**src/rtl/icache_if.sv**
```systemverilog
// Fetch-side and refill-memory signals of the instruction cache.
// slave is the cache; master drives PC, flush and memory returns.
interface icache_if #(
  parameter int DATA_WIDTH = 32,
  parameter int ADDR_WIDTH = 32
);
  logic [ADDR_WIDTH-1:0] PCF_i;
  logic                  ReqF_i;
  logic                  Flush_i;
  logic [DATA_WIDTH-1:0] Instr_o;
  logic                  StallF_o;
  logic                  MemReq_o;
  logic [ADDR_WIDTH-1:0] MemAddr_o;
  logic [DATA_WIDTH-1:0] MemRData_i;
  logic                  MemValid_i;

  modport master (
    output PCF_i, ReqF_i, Flush_i,
    output MemRData_i, MemValid_i,
    input  Instr_o, StallF_o,
    input  MemReq_o, MemAddr_o
  );

  modport slave (
    input  PCF_i, ReqF_i, Flush_i,
    input  MemRData_i, MemValid_i,
    output Instr_o, StallF_o,
    output MemReq_o, MemAddr_o
  );
endinterface

```
**src/rtl/icache.sv**
```systemverilog
// Direct-mapped read-only instruction cache with
// combinational hit path and word-per-beat refill FSM.
module icache #(
  parameter int DATA_WIDTH     = 32,
  parameter int ADDR_WIDTH     = 32,
  parameter int LINES          = 16,
  parameter int WORDS_PER_LINE = 4
) (
  input logic   clk,
  input logic   rst,
  icache_if.slave bus
);
  localparam int OW = $clog2(WORDS_PER_LINE);
  localparam int IW = $clog2(LINES);
  localparam int LW = ADDR_WIDTH - OW - 2;
  localparam int TW = LW - IW;
  localparam logic [DATA_WIDTH-1:0] NOP = 32'h00000013;
  localparam logic [OW-1:0] LAST = OW'(WORDS_PER_LINE - 1);

  typedef enum logic {IDLE, REFILL} state_e;

  state_e                state_q;
  logic [LINES-1:0]      valid_q;
  logic [TW-1:0]         tag_q [LINES];
  logic [DATA_WIDTH-1:0] data_q [LINES][WORDS_PER_LINE];
  logic [OW-1:0]         beat_q;
  logic [LW-1:0]         line_q;
  logic                  poison_q;
  logic                  req_q;
  logic [ADDR_WIDTH-1:0] addr_q;

  logic [OW-1:0] off;
  logic [IW-1:0] idx;
  logic [TW-1:0] tag;
  logic [LW-1:0] line;
  logic [IW-1:0] lidx;
  logic [TW-1:0] ltag;
  logic          hit;
  logic          miss;
  logic          last;
  logic          beat_wr;
  logic          unused;

  assign line = bus.PCF_i[ADDR_WIDTH-1:OW+2];
  assign off  = bus.PCF_i[OW+1:2];
  assign idx  = line[IW-1:0];
  assign tag  = line[LW-1:IW];
  assign lidx = line_q[IW-1:0];
  assign ltag = line_q[LW-1:IW];
  assign unused = ^bus.PCF_i[1:0];

  assign hit = bus.ReqF_i & valid_q[idx]
             & (tag_q[idx] == tag)
             & (state_q == IDLE);
  assign miss    = bus.ReqF_i & ~hit;
  assign last    = (beat_q == LAST);
  assign beat_wr = (state_q == REFILL) & bus.MemValid_i;

  assign bus.StallF_o  = miss;
  assign bus.Instr_o   = hit ? data_q[idx][off] : NOP;
  assign bus.MemReq_o  = req_q;
  assign bus.MemAddr_o = addr_q;

  // Line storage carries no reset; valid_q alone guards it.
  always_ff @(posedge clk) begin
    if (beat_wr) begin
      data_q[lidx][beat_q] <= bus.MemRData_i;
      if (last) tag_q[lidx] <= ltag;
    end
  end

  always_ff @(posedge clk or negedge rst) begin
    if (!rst) begin
      state_q  <= IDLE;
      valid_q  <= '0;
      beat_q   <= '0;
      line_q   <= '0;
      poison_q <= 1'b0;
      req_q    <= 1'b0;
      addr_q   <= '0;
    end else begin
      unique case (state_q)
        IDLE: begin
          if (bus.Flush_i) begin
            valid_q <= '0;
          end else if (miss) begin
            line_q       <= line;
            beat_q       <= '0;
            valid_q[idx] <= 1'b0;
            req_q        <= 1'b1;
            addr_q       <= {line, {(OW+2){1'b0}}};
            state_q      <= REFILL;
          end
        end
        REFILL: begin
          // Memory cannot cancel, so a flushed refill runs to the end
          if (bus.Flush_i) begin
            valid_q  <= '0;
            poison_q <= 1'b1;
          end
          if (bus.MemValid_i) begin
            if (last) begin
              if (!(poison_q | bus.Flush_i)) valid_q[lidx] <= 1'b1;
              poison_q <= 1'b0;
              beat_q   <= '0;
              req_q    <= 1'b0;
              addr_q   <= '0;
              state_q  <= IDLE;
            end else begin
              beat_q <= beat_q + 1'b1;
              addr_q <= addr_q + ADDR_WIDTH'(4);
            end
          end
        end
      endcase
    end
  end
endmodule
```
**src/flat_wrapper.sv**
```systemverilog
// flat-port wrapper written by rule: the top's interface ports become plain ports
module icache_flat 
#(
  parameter int DATA_WIDTH     = 32,
  parameter int ADDR_WIDTH     = 32,
  parameter int LINES          = 16,
  parameter int WORDS_PER_LINE = 4
)
  (clk, rst, bus_PCF_i, bus_ReqF_i, bus_Flush_i, bus_MemRData_i, bus_MemValid_i, bus_Instr_o, bus_StallF_o, bus_MemReq_o, bus_MemAddr_o);
  icache_if #(.DATA_WIDTH(DATA_WIDTH), .ADDR_WIDTH(ADDR_WIDTH)) bus_i ();
  input logic clk;
  input logic rst;
  input wire logic [$bits(bus_i.PCF_i)-1:0] bus_PCF_i;
  input wire logic [$bits(bus_i.ReqF_i)-1:0] bus_ReqF_i;
  input wire logic [$bits(bus_i.Flush_i)-1:0] bus_Flush_i;
  input wire logic [$bits(bus_i.MemRData_i)-1:0] bus_MemRData_i;
  input wire logic [$bits(bus_i.MemValid_i)-1:0] bus_MemValid_i;
  output wire logic [$bits(bus_i.Instr_o)-1:0] bus_Instr_o;
  output wire logic [$bits(bus_i.StallF_o)-1:0] bus_StallF_o;
  output wire logic [$bits(bus_i.MemReq_o)-1:0] bus_MemReq_o;
  output wire logic [$bits(bus_i.MemAddr_o)-1:0] bus_MemAddr_o;
  assign bus_i.PCF_i = bus_PCF_i;
  assign bus_i.ReqF_i = bus_ReqF_i;
  assign bus_i.Flush_i = bus_Flush_i;
  assign bus_i.MemRData_i = bus_MemRData_i;
  assign bus_i.MemValid_i = bus_MemValid_i;
  assign bus_Instr_o = bus_i.Instr_o;
  assign bus_StallF_o = bus_i.StallF_o;
  assign bus_MemReq_o = bus_i.MemReq_o;
  assign bus_MemAddr_o = bus_i.MemAddr_o;
  icache #(.DATA_WIDTH(DATA_WIDTH), .ADDR_WIDTH(ADDR_WIDTH), .LINES(LINES), .WORDS_PER_LINE(WORDS_PER_LINE)) u_core (.clk(clk), .rst(rst), .bus(bus_i));
endmodule
```
**config.mk**
```make
export PLATFORM = asap7
export DESIGN_NAME = icache_flat
export DESIGN_NICKNAME = d
export VERILOG_FILES = /design/src/rtl/icache_if.sv /design/src/rtl/icache.sv /design/src/flat_wrapper.sv
export SDC_FILE = /design/constraint.sdc
export NUM_CORES = 2
export LEC_CHECK = 0
export BUFFER_PORTS_ARGS = -buffer_cell BUFx2_ASAP7_75t_R
export CAP_MARGIN = 20
export CORE_MARGIN = 3
export CORE_UTILIZATION = 55
export CORNER = WC
export DETAILED_ROUTE_END_ITERATION = 12
export PLACE_DENSITY = 0.76
export SYNTH_ARGS = -nofsm -noshare
export SYNTH_HDL_FRONTEND = slang
export SYNTH_SLANG_ARGS = --single-unit
```
**constraint.sdc**
```tcl
# times in ps, capacitances in fF
create_clock -name clk -period 960 [get_ports clk]
set_input_delay 144 -clock clk [delete_from_list [all_inputs] [get_ports clk]]
set_output_delay 144 -clock clk [all_outputs]
set_load 10 [all_outputs]
```
==> Word-level counts from Yosys, hierarchy flattened <==
Memory sizes are Yosys's and may differ from the RTL's.
Index checks and enable logic that the tools add are counted.
W data, S select, Z words.
{ "totals": {"reg_bits": 81, "ram_bits": 2432, "input_bits": 69, "word_cells": 93, "memories": 2} }
{ "memory_table": {"columns": ["memory", "words", "width", "read_ports", "rd_ports_with_merged_regs", "write_ports", "line_no", "text"], "rows": [
  ["u_core.data_q", 16, 128, 1, 0, 1, "icache.sv:25", "logic [DATA_WIDTH-1:0] data_q [LINES][WORDS_PER_LINE];"],
  ["u_core.tag_q", 16, 24, 1, 0, 1, "icache.sv:24", "logic [TW-1:0] tag_q [LINES];"]
]} }
{ "classes": {"n_addsub": 2, "magnitude_cmp": 7, "eq_ne": 7, "mux": 48, "n_bitwise": 14, "n_reduce_logical": 6} }
{ "ops": {"columns": ["operator", "count"], "rows": [
  ["$mux W32", 8],
  ["$mux W128", 1],
  ["$mux W16", 7],
  ["$bmux W32 S2", 1],
  ["$demux W32 S2", 1],
  ["$pmux W32 S2", 1],
  ["$add A32 B3 Y32 const B", 1],
  ["$pmux W16 S2", 1],
  ["$eq A24 B24 Y1", 1],
  ["$mux W1", 18],
  ["$and A16 B16 Y16", 1],
  ["$not A16 Y16", 1],
  ["$or A16 B16 Y16", 1],
  ["$lt A4 B5 Y1 const B", 2],
  ["$demux W1 S4", 2],
  ["$ge A4 B1 Y1 const B", 2],
  ["$mux W2", 4],
  ["$ne A2 B2 Y1 const B", 4],
  ["$ge A3 B3 Y1 const B", 2],
  ["$not A2 Y3", 2],
  ["$reduce_and A3 Y1", 2],
  ["$and A1 B1 Y1", 5],
  ["$bmux W1 S4", 1],
  ["$pmux W1 S2", 2],
  ["9 further kinds", 13]
]} }

==> Depth between registers and ports, before layout <==
{ "depth": {"word_depth": 10, "depth_mapped": 15, "ltp_nobuf": 11} }

==> Worst setup path after synthesis <==
No wires, ideal clock.
{ "synth_path": {"kind": "input -> output", "from": "input port bus_PCF_i[5]", "to": "output port bus_StallF_o", "arrival_time_ps": 847.6, "required_ps": 816.0, "path_slack_ps": -31.6, "stages": 14, "path_cell_list": "BUFx2 INVx2 BUFx2 BUFx2 NAND2x1 AO33x2 OR3x1 AO32x1 NOR3x1 AND4x1 AND5x1 BUFx2 BUFx2 NOR2x1"} }
{ "synth_via": {"elab_chain_len": 7} }
{ "synth_lines": {"columns": ["element", "line_no", "text"], "rows": [
  ["from (decl)", "flat_wrapper.sv:13", "input wire logic [$bits(bus_i.PCF_i)-1:0] bus_PCF_i;"],
  ["parallel branches: the longest is 3 deep, another holds $mem_v2 Z16 W24", null, null],
  ["$and A1 B1 Y1 *", "icache.sv:53", "& (tag_q[idx] == tag)"],
  ["$and A1 B1 Y1 *", "icache.sv:54", "& (state_q == IDLE);"],
  ["$not A1 Y1 *", "icache.sv:55", "assign miss = bus.ReqF_i & ~hit;"],
  ["$and A1 B1 Y1 *", "icache.sv:55", null],
  ["to (decl)", "flat_wrapper.sv:19", "output wire logic [$bits(bus_i.StallF_o)-1:0] bus_StallF_o;"]
]} }
Mark *: on every way between the ends. The select of a mux whose other input is x is not followed.

==> Worst setup path after layout <==
{ "layout_path": {"from": "input port bus_PCF_i[5]", "to": "output port bus_Instr_o[27]"} }
{ "layout_via": {"elab_chain_len": 6} }
{ "layout_lines": {"columns": ["element", "line_no", "text"], "rows": [
  ["parallel branches: the longest is 5 deep, another holds $mem_v2 Z16 W24", null, null],
  ["$mux W32 *", "icache.sv:60", "assign bus.Instr_o = hit ? data_q[idx][off] : NOP;"],
  ["to (decl)", "flat_wrapper.sv:18", "output wire logic [$bits(bus_i.Instr_o)-1:0] bus_Instr_o;"]
]} }
Marked as above.

==> reports/metrics.cfg <==
[final_layout]
design_area_mm2=0.00179
register_area_um2=739
diodes=0
fill_cells=14600
multi_input_area_um2=836
drive_above_1_share=0.204
syn2layout_area_growth_pct=3.97
nets=13200

[placed_design]
place_area_mm2=0.00170
io_buffer_count=130
hpwl_um=27700
place_ws_ps=-51.6
gp_congestion=0.608

[grt]
grt_first_pass_wirelength_um=64100
grt_pass1_vias=107000
grt_overflow_total=0
grt_use_total=0.133
grt_max_degree=94

[synth]
synth_area_per_cell_um2=0.126
post_synth_most_frequent_cells=AO21x1 (2477), DFFHQNx1 (2432), NOR2x1 (1893)
seq_area_frac_synth=0.430
synth-compound-area-share=0.261
synthCells=13700
async_reset_ff_frac=0.0315
synth_most_common_cell=AO21x1
synth_comb_area_leader=compound AO/OA/AOI/OAI gates
synth_top_cells_by_area=DFFHQNx1 (41%), AO21x1 (13%), NOR2x1 (9.6%)
ys_warn_count=1
ys_types=37
yosysTopAreaCellShare=0.413
synthXorXnorAreaFrac=0.00233
ys_seq_elements=2511
netlist_area_mm2=0.00172
synth_ff_type=DFFHQNx1
synth_top_area_cell=DFFHQNx1
synthAdderAreaFrac=0
yosys.area_share.simple=0.223

[clocking]
clk_latency_ps=170
cts_tree=done
cts_buffer_depth=4
cts_buffers=145
cts_sinks=2511
cts-root-buf=BUFx16f
htreeDepth=4
clk_pin_slew_ps=22

[setup_path]
crit_top_cell=BUFx12f
end_kind=output port
critPathArrivalTime_ps=826
slowest_stage=AO33x2
path_delay_family=buffers and inverters
crit_buf_inv=6
timing.reg2reg.setup_slack_ps=48
cp_slowest_stage_delay_ps=64
cp-start-kind=input port
path_max_fanout=22
timing.critical_path.required_ps=816
worstPathCellList=BUFx10, CKINVDCx8, BUFx2, NAND2x1, AO33x2, AOI211x1, OA33x2, AND5x1, AND4x1, AND5x2, BUFx12f, BUFx12f, OA21x2, BUFx6f
critical_path_class=in2out

[floorplan]
dieArea_mm2=0.00383
io_pins=135
initial_core_util=0.553
placement_rows=206
die_h_um=61.9
die_w_um=61.9
core_mm2=0.00311

[timing]
hold_viol_final=0
finalSetupViolations=12
timing.hold.ws_ps=26.4
skew_ps=18.2
fin_ws_ps=-9.99
post-route-period-util=1.01
drv_slew=14
min_period_ps=970
worst_slew_pin_slew_ps=324
rsz0062_at_grt=yes
maxSlewHeadroom=-0.0129
fmax_mhz=1030

[detailed_routing]
wl_um=44600
final_antenna_net_count=0
first_pass_iters=5
wl_per_cell_um=3.21
vias=123000
route.detailed.drc=0
wl_m4_um=7080
vias_per_cell=8.84
drtIter0Drc=3312
wl_m2_um=14700
wl_m3_um=21600

[flow_run]
max_cap_violations=0

[run_status]
status=finished with violations
violations=max-slew violations, negative setup slack

[power_and_ir_drop]
powerDensity_mw_per_mm2=5600
switching_share=0.279
clkPwrFrac=0.232
p_int_mw=7.19
ir_drop_mv=2.36
pwr-share-seq=0.493
combPwrFrac=0.275
p_leak_nw=20900
p_switching_mw=2.79

[min_path]
hold_class=in2reg

## state kept, by name, summed over array words and instances (netlist names)
signal                flops
u_core.state_q            1
u_core.bus.MemReq_o       1
u_core.valid_q           16
u_core.line_q            28
u_core.beat_q             2
u_core.tag_q            384
u_core.bus.MemAddr_o     30
u_core.data_q          2048
u_core.poison_q           1
## final cells by class
type | count | area share
multi-input cells | 8814 | 0.468
well taps | 620 | 0.0101
repair buffers | 647 | 0.0366
tie cells | 81 | 0.00198
flip-flops and latches | 2511 | 0.414
inverters | 951 | 0.0236
clock inverters | 24 | 0.00189
clock buffers | 235 | 0.0440
## layer usage
layer / track usage / share of wire / vias up
M2: 0.307 / 0.33 / 67200
M4: 0.0355 / 0.16 / 822
M3: 0.277 / 0.48 / 10200
M1: - / - / 44500
M7: 0.000115 / 0.000090 / -
M5: 0.0229 / 0.026 / 34
M6: 0.000769 / 0.0011 / 2
## power by group through the flow
stage | registers (mW) | logic, mW | clock network, mW
2_1_floorplan | 4.87 | 2.51 | 0
6_report | 4.93 | 2.75 | 2.32
3_5_place_dp | 5.01 | 2.70 | 0
4_1_cts | 4.93 | 2.72 | 2.31
3_3_place_gp | 4.99 | 2.65 | 0
5_1_grt | 4.98 | 2.87 | 2.38
## final timing paths
kind / start / to / cells past startpoint
min reg2reg: u_core.tag_q[13][20] / u_core.tag_q[13][20] / 1
max: bus_PCF_i[5] / bus_Instr_o[27] / 14
max reg2reg: u_core.bus.MemAddr_o[2] / u_core.bus.MemAddr_o[30] / 11
min in group asynchronous: rst / u_core.line_q[17] / 3
min: bus_MemRData_i[16] / u_core.data_q[2][16] / 2
max in group asynchronous: rst / u_core.valid_q[11] / 4
## cell usage in the layout, fill, tap and decap left out, drive strengths merged, types with 9 or more instances in the layout
cell type  count
AO22          24
OR2          208
DFFHQN      2432
AND4          15
OAI21        120
OA21         328
NAND2       1076
AOI211        92
OR4           90
BUF          882
DFFASRHQN     79
OR3          236
AO33          22
XNOR2         20
AND2         200
INV          969
AO32          61
AOI21        294
AND3         622
NOR2        1893
AO221          9
OA211        989
AO21        2477
TIEHI         79
## worst register-to-register path, stage delays in order (launching register included)
cell and delay, ps:
DFFASRHQNx1 119, OR3x1 83, OR5x1 99, OR3x1 68
OR4x1 82, OR5x1 89, OR3x1 66, OR3x1 75
OR5x1 95, NOR2x1 29, AO22x1 36, AO22x1 37
## cell families after synthesis
logic type | after synthesis
AOI/OAI and AO/OA | 4434
and+or+nand+nor | 4355
DFF | 2511
buffers and inverters | 2348
xor gates and xnor gates | 25
other | 2
## repair_timing
action / in CTS / in global routing
hold buffers: 3 / 0
pin swaps: 0 / 3
endpoints found under the setup margin: 33 / 33
setup buffers: 2 / 8
endpoints found under the hold margin: 20 / 0
gates cloned: 4 / 3
resized for setup: 129 / 53
## per-stage QoR
step / setup TNS (ps) / power [mW] / util / instances
after floorplan: 0 / 7.38 / - / 13800
after global placement: -1513 / 7.64 / 0.546 / 13600
after detailed placement: -1425 / 7.70 / 0.546 / 13600
after CTS: -648 / 9.96 / 0.574 / 13900
after global routing: -253 / 10.2 / 0.575 / 13900
final: -43.6 / 10.0 / 0.575 / 13900
(Power assumes the default switching activity.)
